$ cat config.mk
export PLATFORM = asap7
export DESIGN_NAME = m_scan_timing
export DESIGN_NICKNAME = d
export VERILOG_FILES = /design/src/rtl/m_scan_timing_pkg.sv /design/src/rtl/m_scan_delay.sv /design/src/rtl/m_scan_timing.sv
export SDC_FILE = /design/constraint.sdc
export NUM_CORES = 1
export LEC_CHECK = 0
export BUFFER_PORTS_ARGS = -buffer_cell BUFx4_ASAP7_75t_R
export CORE_MARGIN = 1.5
export CORE_UTILIZATION = 50
export CORNER = BC
export CTS_CLUSTER_DIAMETER = 8
export DETAILED_ROUTE_END_ITERATION = 12
export GPL_ROUTABILITY_DRIVEN = 1
export PLACE_DENSITY = 0.77
export SKIP_LAST_GASP = 1
export SLEW_MARGIN = 5
export SYNTH_ARGS = -nofsm -noshare
export SYNTH_HDL_FRONTEND = slang
export SYNTH_SLANG_ARGS = --single-unit
$ cat constraint.sdc
# times in ps, capacitances in fF
create_clock -name CLK -period 270 [get_ports CLK]
set_input_delay 40.5 -clock CLK [delete_from_list [all_inputs] [get_ports CLK]]
set_output_delay 40.5 -clock CLK [all_outputs]
set_load 1 [all_outputs]
$ cat src/rtl/m_scan_timing_pkg.sv
// Shared timing defaults, frame-total derivation and sync polarity for the scan timing generator.
package m_scan_timing_pkg;

    localparam int unsigned H_VISIBLE_DEF = 800;
    localparam int unsigned H_FRONT_DEF   = 56;
    localparam int unsigned H_SYNC_DEF    = 120;
    localparam int unsigned H_BACK_DEF    = 64;

    localparam int unsigned V_VISIBLE_DEF = 600;
    localparam int unsigned V_FRONT_DEF   = 37;
    localparam int unsigned V_SYNC_DEF    = 6;
    localparam int unsigned V_BACK_DEF    = 23;

    localparam int unsigned BUS_DEF  = 11;
    localparam int unsigned PIPE_DEF = 2;

    localparam logic SYNC_ACTIVE = 1'b1;

    function automatic int unsigned scan_total(
        input int unsigned visible,
        input int unsigned front,
        input int unsigned sync,
        input int unsigned back
    );
        return visible + front + sync + back;
    endfunction

endpackage

$ cat src/rtl/m_scan_delay.sv
// CE-qualified, reset-clearable shift register; DEPTH=0 is a pass-through forced low in reset.
module m_scan_delay #(
    parameter int unsigned W     = 3,
    parameter int unsigned DEPTH = 2
) (
    input  logic         clk,
    input  logic         rst_n,
    input  logic         ce,
    input  logic [W-1:0] din,
    output logic [W-1:0] dout
);

    generate
        if (DEPTH == 0) begin : g_pass
            logic unused_ctl;
            assign unused_ctl = clk ^ ce;
            assign dout       = rst_n ? din : '0;
        end else begin : g_shift
            logic [DEPTH-1:0][W-1:0] stage_q;
            logic [DEPTH-1:0][W-1:0] stage_d;

            always_comb begin
                stage_d = stage_q;
                if (ce) begin
                    stage_d[0] = din;
                    for (int unsigned i = 1; i < DEPTH; i++) begin
                        stage_d[i] = stage_q[i-1];
                    end
                end
            end

            always_ff @(posedge clk or negedge rst_n) begin
                if (!rst_n) begin
                    stage_q <= '0;
                end else begin
                    stage_q <= stage_d;
                end
            end

            assign dout = stage_q[DEPTH-1];
        end
    endgenerate

endmodule

$ cat src/rtl/m_scan_timing.sv
// Raster scan timing generator: pixel/line counters, delayed syncs/DE and frame-boundary flag.
// Optional feature macro SCAN_HOLD_EN: HOLD sampled at frame wrap keeps NEXT_FRAME high for one more frame.
module m_scan_timing
    import m_scan_timing_pkg::*;
#(
    parameter int unsigned H_VISIBLE = H_VISIBLE_DEF,
    parameter int unsigned H_FRONT   = H_FRONT_DEF,
    parameter int unsigned H_SYNC    = H_SYNC_DEF,
    parameter int unsigned H_BACK    = H_BACK_DEF,
    parameter int unsigned V_VISIBLE = V_VISIBLE_DEF,
    parameter int unsigned V_FRONT   = V_FRONT_DEF,
    parameter int unsigned V_SYNC    = V_SYNC_DEF,
    parameter int unsigned V_BACK    = V_BACK_DEF,
    parameter int unsigned BUS       = BUS_DEF,
    parameter int unsigned PIPE      = PIPE_DEF
) (
    input  logic           CLK,
    input  logic           RST_N,
    input  logic           CE,
    input  logic           HOLD,
    output logic [BUS-1:0] HDATA,
    output logic [BUS-1:0] VDATA,
    output logic           NEXT_FRAME,
    output logic           HSYNC,
    output logic           VSYNC,
    output logic           DE
);

    localparam int unsigned H_TOTAL = scan_total(H_VISIBLE, H_FRONT, H_SYNC, H_BACK);
    localparam int unsigned V_TOTAL = scan_total(V_VISIBLE, V_FRONT, V_SYNC, V_BACK);

    localparam logic [BUS-1:0] H_LAST   = BUS'(H_TOTAL - 1);
    localparam logic [BUS-1:0] V_LAST   = BUS'(V_TOTAL - 1);
    localparam logic [BUS-1:0] H_VIS    = BUS'(H_VISIBLE);
    localparam logic [BUS-1:0] V_VIS    = BUS'(V_VISIBLE);
    localparam logic [BUS-1:0] HS_START = BUS'(H_VISIBLE + H_FRONT);
    localparam logic [BUS-1:0] HS_END   = BUS'(H_VISIBLE + H_FRONT + H_SYNC);
    localparam logic [BUS-1:0] VS_START = BUS'(V_VISIBLE + V_FRONT);
    localparam logic [BUS-1:0] VS_END   = BUS'(V_VISIBLE + V_FRONT + V_SYNC);

    logic [BUS-1:0] hdata_q, hdata_d;
    logic [BUS-1:0] vdata_q, vdata_d;
    logic           next_frame_q, next_frame_d;
    logic           h_wrap_c, v_wrap_c, frame_wrap_c;
    logic           hold_c;
    logic           hsync_c, vsync_c, de_c;
    logic [2:0]     timing_dly;

    assign h_wrap_c     = (hdata_q == H_LAST);
    assign v_wrap_c     = (vdata_q == V_LAST);
    assign frame_wrap_c = CE && h_wrap_c && v_wrap_c;

    // Counters: the line counter steps in the same cycle the pixel counter wraps.
    always_comb begin
        hdata_d = hdata_q;
        vdata_d = vdata_q;
        if (CE) begin
            hdata_d = h_wrap_c ? '0 : hdata_q + BUS'(1);
            if (h_wrap_c) begin
                vdata_d = v_wrap_c ? '0 : vdata_q + BUS'(1);
            end
        end
    end

`ifdef SCAN_HOLD_EN
    logic hold_q, hold_d;

    always_comb begin
        hold_d = hold_q;
        if (frame_wrap_c) begin
            hold_d = HOLD;
        end
    end

    always_ff @(posedge CLK or negedge RST_N) begin
        if (!RST_N) begin
            hold_q <= 1'b0;
        end else begin
            hold_q <= hold_d;
        end
    end

    assign hold_c = hold_d;
`else
    logic unused_hold;
    assign unused_hold = HOLD ^ frame_wrap_c;
    assign hold_c      = 1'b0;
`endif

    // Flag tracks the next counter values so it changes together with VDATA.
    always_comb begin
        next_frame_d = (vdata_d >= V_VIS) || hold_c;
    end

    always_ff @(posedge CLK or negedge RST_N) begin
        if (!RST_N) begin
            hdata_q      <= '0;
            vdata_q      <= '0;
            next_frame_q <= 1'b0;
        end else begin
            hdata_q      <= hdata_d;
            vdata_q      <= vdata_d;
            next_frame_q <= next_frame_d;
        end
    end

    always_comb begin
        hsync_c = ((hdata_q >= HS_START) && (hdata_q < HS_END)) ? SYNC_ACTIVE : ~SYNC_ACTIVE;
        vsync_c = ((vdata_q >= VS_START) && (vdata_q < VS_END)) ? SYNC_ACTIVE : ~SYNC_ACTIVE;
        de_c    = (hdata_q < H_VIS) && (vdata_q < V_VIS);
    end

    m_scan_delay #(
        .W     (3),
        .DEPTH (PIPE)
    ) u_delay (
        .clk   (CLK),
        .rst_n (RST_N),
        .ce    (CE),
        .din   ({hsync_c, vsync_c, de_c}),
        .dout  (timing_dly)
    );

    assign HDATA      = hdata_q;
    assign VDATA      = vdata_q;
    assign NEXT_FRAME = next_frame_q;
    assign {HSYNC, VSYNC, DE} = timing_dly;

endmodule

Word level (Yosys, flattened, before mapping). Cells that the tools add are included.

Equality and inequality tests: 2. $add $sub $neg: 2. Order comparisons: 7. Reduce and logical (&&, ||, !) cells: 3. Mux-type cells: 6.

Operators with widths (number): $lt 11x10->1 const B (4); $mux 11 (4); $ge 11x10->1 const B (3); $add 11x1->11 const B (2); $eq 11x10->1 const B (1); $eq 11x11->1 const B (1); $logic_and 1x1->1 (3); $mux 1 (2).

Word-level logic and storage cells: 25. Output and inout port bits: 26. Register bits after elaboration: 29.

Logic depth before layout (Yosys ltp). Gate-level depths: netlist (run 1).

Word-level depth: 5. Depth in mapped cells: 8.

By module. A second synthesis (run 1) with hierarchy kept.

Cells, all modules: 175. Area, all modules: 24.917 sq um.

Modules (own cells, without submodules): m_scan_timing (area an instance 20.937 sq um, cells each 149, sequential area each 8.719 sq um, instances 1); m_scan_delay (area an instance 3.980 sq um, cells each 26, sequential area each 2.274 sq um, instances 1).

Worst setup path after synthesis (run 1). Ideal clock, no wire load.

Path kind: register to register. From: register hdata_q[6] (netlist: HDATA[6]). To: register next_frame_q (netlist: NEXT_FRAME). Slack: 24.5 ps. Data arrival time: 240.3 ps. Period minus slack after synthesis: 245.5 ps. Data required time: 264.8 ps. Setup time: 5.2 ps. Cell stages (with the launch flop): 9. Cells stage by stage: DFFASRHQNx1 NAND3x1 OR5x1 OR5x1 BUFx3 OR4x1 OR2x2 XNOR2x1 AO21x2.

Longest elaborated chain between the ends: 4.

RTL lines: from (decl) (RTL line m_scan_timing.sv:41) `logic [BUS-1:0] hdata_q, hdata_d;`; from (signal assigned) (RTL line m_scan_timing.sv:101) `hdata_q <= hdata_d;`; $eq 11x11->1 (RTL line m_scan_timing.sv:49) `assign h_wrap_c = (hdata_q == H_LAST);`; $mux 11 (RTL line m_scan_timing.sv:59) `if (h_wrap_c) begin`; $mux 11 (RTL line m_scan_timing.sv:57) `if (CE) begin`; via vdata_d[10] (RTL line m_scan_timing.sv:42) `logic [BUS-1:0] vdata_q, vdata_d;`; $ge 11x10->1 (RTL line m_scan_timing.sv:92) `next_frame_d = (vdata_d >= V_VIS) || hold_c;`; via next_frame_d (RTL line m_scan_timing.sv:43) `logic next_frame_q, next_frame_d;`; to (signal assigned) (RTL line m_scan_timing.sv:103) `next_frame_q <= next_frame_d;`; to (decl) (RTL line m_scan_timing.sv:43).

The timed path passes the listed nets, and every way through them passes these cells. A chain may end at the register's enable or synchronous reset.

Worst setup path after layout (run 1).
From: register hdata_q[6] (netlist: HDATA[6]). To: register next_frame_q (netlist: NEXT_FRAME).

Longest elaborated chain between the ends: 4.

RTL lines (RTL line): $eq 11x11->1 (m_scan_timing.sv:49); $mux 11 (m_scan_timing.sv:59); $mux 11 (m_scan_timing.sv:57); $ge 11x10->1 (m_scan_timing.sv:92); via next_frame_d (m_scan_timing.sv:43).

The timed path passes the listed nets, and every way through them passes these cells.

==> results summary, run 1 <==
The count of final setup violators came out at 0. The worst stage delay on the critical path came out at 58 ps. The flop-to-flop setup slack came out at 22 ps.

The buffers inserted during post-CTS setup optimization came out at 0. The post-cts resize count is 0. The endpoint identified for the worst register-to-register timing path is NEXT_FRAME. The number of vias per cell is 5.89.

The number of nets in the layout came out at 217. The final layout contains routed wiring with a total length of 402 µm. 0 antenna diodes ended up in the layout. The height of the die came out at 9.66 µm.

The global-route wire length before repair is 653 µm. In the layout the commonest cells are 29 x DFFASRHQNx1_ASAP7_75t_R, 29 x TIEHIx1_ASAP7_75t_R, 28 x BUFx4_ASAP7_75t_R. The total negative slack came out at 0 ps.

Entering global routing, the biggest net connects 30 pins. The slowest stage cell on the critical path is DFFASRHQNx1_ASAP7_75t_R. The clock arrives with 3.27 ps of skew.

The number of top-level pins came out at 30. The core region is 43.0 µm². The horizontal die dimension is 9.66 µm. The starting DRC count in detailed routing came out at 34. The number of rows in the core area is 24.

For the pin with the worst max-slew slack, the measured transition is 73.6 ps. The wire length per cell after detailed routing came out at 1.53 µm. At the end of routability-driven placement, the weighted congestion stood at 0.497.

The hold buffer count at CTS came out at 0. The number of vias after detailed routing came out at 1542. The global-route congestion overflow total is 0. Synthesis produced 152 cells. STA classifies the critical path startpoint as a register. In this run the deepest clock path goes through 2 buffers. The number of buffers and inverters on the critical path is 1.

Setup repair after global routing left no endpoint under its margin. The detailed-routing iteration count for the pre-antenna-repair pass is 3. The number of cells traversed by the worst register-to-register path is 7.

The layout has 245 filler cells. The sum of M4 wire segment lengths after detailed routing is 28 µm. The via count of the first global-routing pass is 1421. The post-synthesis instance area came out at 22.2 µm². The register bit total from synthesis came out at 29. The number of maximum-capacitance violations came out at 0.

For this design the ratio of total power to cell area is 20100 nW/µm². The hold slack is 7.95 ps. The count of nets left with antenna violations once routing finished came out at 0. Clock tree synthesis inserted a total of 5 buffers.

The clock-pin slew on the worst setup and hold paths came out at 21 ps. The signal on the critical path passes through NAND3x1 -> OR5x1 -> OR5x1 -> BUFx3 -> OR4x1 -> AO32x1 -> AO21x2. The number of hold violations in the final report is 0.

The type of element capturing the critical path is a register. The floorplan die area came out at 93.3 µm². The Yosys warning count is 1. The clock tree from TritonCTS is built. The area of all sequential standard cells came out at 11.0 µm². The average cell area after synthesis is 0.146 µm². The initial utilization of the core area, before any placement, comes to 0.515. The worst path needs 248 ps of the cycle, external delays included. The maximum vdd ir drop is 0.00397 V.

The worst-path maximum fanout came out at 7. The clock latency on the worst-skew pair is 37 ps. The required time reported for the critical path endpoint is 303 ps. The cell repeated most along the worst path is OR5x1_ASAP7_75t_R.

The number of unique standard cell types used by synthesis is 24. The share of final-layout standard cells stronger than drive strength 1 came out at 0.355. The headroom to the max-slew limit is 0.770. The leakage power total came out at 13.7 nW. The portion of the post-synthesis area used by sequential elements came out at 0.496. On the critical path the largest part of the delay comes from simple AND/OR/NAND/NOR gates.

The flow ran to the end, and the final reports show no timing, DRC or antenna violations. The data arrival time at the worst-slack endpoint is 281 ps. The post-route clock period utilization is 0.918.

The H-tree level count is 2. For this run, the total global-route usage over all layers was measured as 0.0557. The number of clock sinks seen by CTS is 29. Including well taps, the total number of placed cells is 254. Relative to the synthesized area, the layout overhead comes to 27.3%. The max-slew violation count came out at 0. The HPWL after detailed placement is 316 µm.

The count of placed standard cells in the final layout, fillers left out came out at 262. The setup path with the least slack is of type reg -> reg. The achievable clock frequency is 4.03 GHz.

The beginning of the worst register-to-register path is HDATA[6]. The kind of path behind the tightest hold check is in -> async. The number of port buffers is 28. The length of routed wiring on M2 came out at 149 µm. Wire segments on M3 add up to 209 µm in the final route.

The buffer cell driving the clock tree root is BUFx2_ASAP7_75t_R. The multi-input combinational cells in the finished layout cover a total of 9.37 µm². For this run, design rule violations remaining after detail routing come to 0.
[state kept, by name, summed over array words and instances, names as in the netlist]
signal	flops
NEXT_FRAME	1
VDATA	11
u_delay.dout	3
HDATA	11
u_delay.g_shift.stage_q	3
[routing by layer]
metal,vias up,GRT usage,part of all wire
M7,-,0,0
M6,0,0,0
M5,0,0.0187,0.037
M4,27,0.0189,0.070
M3,100,0.114,0.52
M2,830,0.119,0.37
M1,585,-,-
[power breakdown]
group	internal, mW	total, mW	switching [mW]
clock	0.0480	0.104	0.0563
sequential	0.190	0.239	0.0486
combinational	0.138	0.223	0.0845
[cell type report]
class / instances / area share
Timing Repair Buffer: 31 / 0.111
Tap cell: 48 / 0.0496
Multi-Input combinational cell: 87 / 0.332
Clock inverter: 1 / 0.00258
Sequential cell: 29 / 0.390
Inverter: 30 / 0.0486
Clock buffer: 7 / 0.0217
Tie cell: 29 / 0.0450
[per-stage QoR]
step	util	setup WS [ps]	instance area, µm²	total power, mW
after global routing	0.655	18.0	28.2	0.586
final	0.655	22.0	28.2	0.566
after detailed placement	0.640	19.5	27.5	0.467
after floorplan	-	24.5	23.4	0.382
after CTS	0.655	23.9	28.2	0.569
after global placement	0.640	21.8	27.5	0.462
[cell usage after synthesis]
| library cell | number | area [µm²] |
|---|---|---|
| BUFx3_ASAP7_75t_R | 1 | 0.0875 |
| XNOR2x1_ASAP7_75t_R | 1 | 0.175 |
| NOR2x1_ASAP7_75t_R | 3 | 0.262 |
| NAND3x1_ASAP7_75t_R | 2 | 0.321 |
| AO32x1_ASAP7_75t_R | 3 | 0.350 |
| DFFASRHQNx1_ASAP7_75t_R | 29 | 11.0 |
| INVx2_ASAP7_75t_R | 4 | 0.233 |
| AND2x2_ASAP7_75t_R | 3 | 0.262 |
| OR4x1_ASAP7_75t_R | 3 | 0.306 |
| AND3x1_ASAP7_75t_R | 8 | 0.700 |
| XNOR2x2_ASAP7_75t_R | 13 | 2.08 |
| OR3x1_ASAP7_75t_R | 10 | 0.875 |
| OR2x2_ASAP7_75t_R | 7 | 0.612 |
| OA21x2_ASAP7_75t_R | 7 | 0.714 |
| NAND2x1_ASAP7_75t_R | 7 | 0.612 |
| AO21x2_ASAP7_75t_R | 1 | 0.102 |
| AO21x1_ASAP7_75t_R | 7 | 0.612 |
| OAI21x1_ASAP7_75t_R | 4 | 0.467 |
| TIEHIx1_ASAP7_75t_R | 1 | 0.0437 |
| BUFx2_ASAP7_75t_R | 4 | 0.292 |
| AND4x1_ASAP7_75t_R | 1 | 0.102 |
| INVx1_ASAP7_75t_R | 26 | 1.14 |
| OR5x1_ASAP7_75t_R | 5 | 0.583 |
| OA211x2_ASAP7_75t_R | 2 | 0.233 |
[logic make-up (layout without fill, tap and decap cells)]
family                    Yosys count  count (layout)  share of synthesized area
AOI/OAI and AO/OA                  24              24                      0.112
other                               1              29                    0.00197
DFF                                29              29                      0.496
and+or+nand+nor                    49              49                      0.209
xor gates and xnor gates           14              14                      0.102
buffers and inverters              35              69                     0.0789
[worst register-to-register path: cells and delay by family (launching register included)]
kind	cells	stage delay [ps]
flops	1	58
compound gates	2	42
buf+inv	1	21
simple gates	4	124
[worst max path at each step]
stage          slack (ps)      from    endpoint  cells after the start
5_1_grt                18  HDATA[6]  NEXT_FRAME                      8
3_5_place_dp           19        CE  NEXT_FRAME                      8
2_1_floorplan          25  HDATA[6]  NEXT_FRAME                      8
3_3_place_gp           22        CE  NEXT_FRAME                      9
6_report               22  HDATA[6]  NEXT_FRAME                      7
4_1_cts                24  HDATA[6]  NEXT_FRAME                      7
No activity file was read; power rests on OpenSTA's default activity.
==> run 2, diff against run 1 <==
--- a/config.mk
+++ b/config.mk
@@ -6,13 +6,15 @@
 export NUM_CORES = 1
 export LEC_CHECK = 0
 export BUFFER_PORTS_ARGS = -buffer_cell BUFx4_ASAP7_75t_R
+export CELL_PAD_IN_SITES_DETAIL_PLACEMENT = 1
+export CELL_PAD_IN_SITES_GLOBAL_PLACEMENT = 2
 export CORE_MARGIN = 1.5
-export CORE_UTILIZATION = 50
+export CORE_UTILIZATION = 28
 export CORNER = BC
 export CTS_CLUSTER_DIAMETER = 8
 export DETAILED_ROUTE_END_ITERATION = 12
 export GPL_ROUTABILITY_DRIVEN = 1
-export PLACE_DENSITY = 0.77
+export PLACE_DENSITY = 0.67
 export SKIP_LAST_GASP = 1
 export SLEW_MARGIN = 5
 export SYNTH_ARGS = -nofsm -noshare
==> results summary, run 2 (synthesis results as in run 1) <==
The achievable clock frequency is 4.12 GHz (+2.2%). The number of rows in the core area came out at 32 (+33%). The clock latency on the worst-skew pair was 38 ps (about the same). The worst-path maximum fanout is 7 (unchanged). The post-synthesis to final-layout area growth is 32.0%. The placer's final routability congestion estimate is 0.507 (+2.1%). The HPWL after detailed placement came out at 352 µm (+11%). The buffers inserted during post-CTS setup optimization was 0 (unchanged). The clock-pin slew on the worst setup and hold paths is 23 ps (+2 ps).

The top cell types in the final layout, fill and taps aside, are 29 x DFFASRHQNx1_ASAP7_75t_R, 29 x TIEHIx1_ASAP7_75t_R, 28 x BUFx4_ASAP7_75t_R. The tree is rooted in a BUFx2_ASAP7_75t_R. Setup repair after global routing left no endpoint under its margin. The worst setup path is launched from a register.

The all-layer global routing usage came out at 0.0419 (-0.0138). The floorplan die area was 142 µm² (+52%). The hold slack came out at 10.2 ps (+2.28 ps). The H-tree level count came to 2 (unchanged). The share of final-layout standard cells stronger than drive strength 1 is 0.367 (+0.0118). The headroom to the max-slew limit is 0.826 (+0.0561). The area of all sequential standard cells is 11.0 µm² (unchanged).

The via count of the first global-routing pass came out at 1517 (+6.8%). The total power divided by cell area is 20900 nW/µm² (+4.2%). The final clock skew is 4.03 ps (+0.760 ps). The detailed-routing iteration count for the pre-antenna-repair pass came to 3 (unchanged). The number of port buffers is 28 (unchanged). The pin count of the biggest net entering global routing is 30 (unchanged). The global-route wire length before repair is 731 µm (+12%). The total wire length is 453 µm (+13%). The final critical-path required period came to 243 ps (-5.37 ps). The number of nets in the layout came to 221 (+1.8%). The number of top-level pins is 30 (unchanged). The type of element capturing the critical path is a register. The count of final setup violators was 0 (unchanged). The required time reported for the critical path endpoint came out at 293 ps (-10 ps).

The number of clock buffers inserted by TritonCTS came out at 5 (unchanged). The global-route congestion overflow total is 0 (unchanged). The final setup slack of the worst path is 27.4 ps (+5.37 ps). The number of clock sinks seen by CTS is 29 (unchanged). The max-slew violation count came out at 0 (unchanged). The flop-to-flop setup slack is 27 ps (+5 ps). The number of hold violations in the final report is 0 (unchanged). The starting DRC count in detailed routing is 66 (+94%). The count of placed standard cells in the final layout, fillers left out is 282 (+7.6%).

The number of buffers on the longest clock path is 2 (unchanged). The cell count after placement is 274 (+7.9%). The leakage power total is 14.4 nW (+4.4%). In this run the worst hold path is classified as in -> async. The post-cts resize count was 0 (unchanged). The hold buffer count at CTS came out at 0 (unchanged). The area of the core region came to 76.5 µm² (+78%).

The run finished with clean final reports. The number of fill cells came out at 491 (+100%). The number of vias per cell was 5.37 (-8.8%). TritonCTS built the clock tree. The total negative slack came out at 0 ps (unchanged). The worst-case setup slack after placement is 17.7 ps (-1.77 ps).

The number of vias after detailed routing is 1514 (-1.8%). The number of antenna repair diodes is 0 (unchanged). The number of maximum-capacitance violations came out at 0 (unchanged). The horizontal die dimension is 11.9 µm (+23%). The overall power is 611 µW (+8.0%). The initial core utilization came out at 0.290 (-0.225).

The data arrival time at the worst-slack endpoint came to 266 ps (-15 ps). The post-route clock period utilization is 0.899 (-0.0199). The total area of multi-input combinational cells came to 9.37 µm² (unchanged).

The transition time at the pin with the least slew margin is 55.6 ps (-18.0 ps). The post-detailed-route DRC marker count came out at 0 (unchanged). The wire length per cell after detailed routing came out at 1.61 µm (+4.7%).

The maximum vdd ir drop came out at 0.00311 V (-22%). The height of the die is 11.9 µm (+23%). The setup path with the least slack is of type reg -> reg.

The post-route antenna net violation count is 0 (unchanged).
-- run 2: cell type report --
cell class | count | share of cell area
Sequential cell | 29 | 0.376
Multi-Input combinational cell | 87 | 0.321
Timing Repair Buffer | 35 | 0.119
Tap cell | 64 | 0.0638
Inverter | 30 | 0.0469
Tie cell | 29 | 0.0434
Clock buffer | 8 | 0.0309
-- run 2: through the flow --
| step | utilization | area, µm² |
|---|---|---|
| CTS | 0.382 | 29.2 |
| finish | 0.382 | 29.2 |
| floorplan | - | 23.4 |
| global route | 0.382 | 29.2 |
| detailed placement | 0.370 | 28.3 |
| global placement | 0.370 | 28.3 |
-- run 2: critical path, cell delays in order, from the launching register on --
cell and delay (ps):
DFFASRHQNx1_ASAP7_75t_R 54, NAND3x1_ASAP7_75t_R 14, OR5x1_ASAP7_75t_R 39, OR5x1_ASAP7_75t_R 37, BUFx3_ASAP7_75t_R 21, NAND2x1_ASAP7_75t_R 12
AO21x1_ASAP7_75t_R 15, AO32x1_ASAP7_75t_R 19, AO21x2_ASAP7_75t_R 16
-- run 2: metal layers --
metal  track usage  up-vias  wire length (µm)
M1               -      594                 -
M2          0.0968      858               202
M3          0.0770       40               210
M4          0.0178       22                25
M5          0.0142        0                16
M6               0        0                 0
M7               0        -                 0
-- run 2: path summary, 6_finish.rpt --
path | from | endpoint | depth (start not counted)
setup / recovery | HDATA[5] | NEXT_FRAME | 8
hold / removal | RST_N | VDATA[0] | 1
setup reg to reg | HDATA[5] | NEXT_FRAME | 8
hold reg to reg | u_delay.g_shift.stage_q[2] | u_delay.g_shift.stage_q[2] | 1
max in group asynchronous | RST_N | u_delay.dout[1] | 1
min in group CLK | CE | u_delay.g_shift.stage_q[0] | 3
-- run 2: power by group --
group / switching, mW / leakage, nW / internal (mW) / total (mW)
Combinational: 0.0953 / 10.3 / 0.149 / 0.244
Clock: 0.0590 / 0.718 / 0.0792 / 0.138
Sequential: 0.0389 / 3.34 / 0.190 / 0.229
Total: 0.193 / 14.4 / 0.418 / 0.611
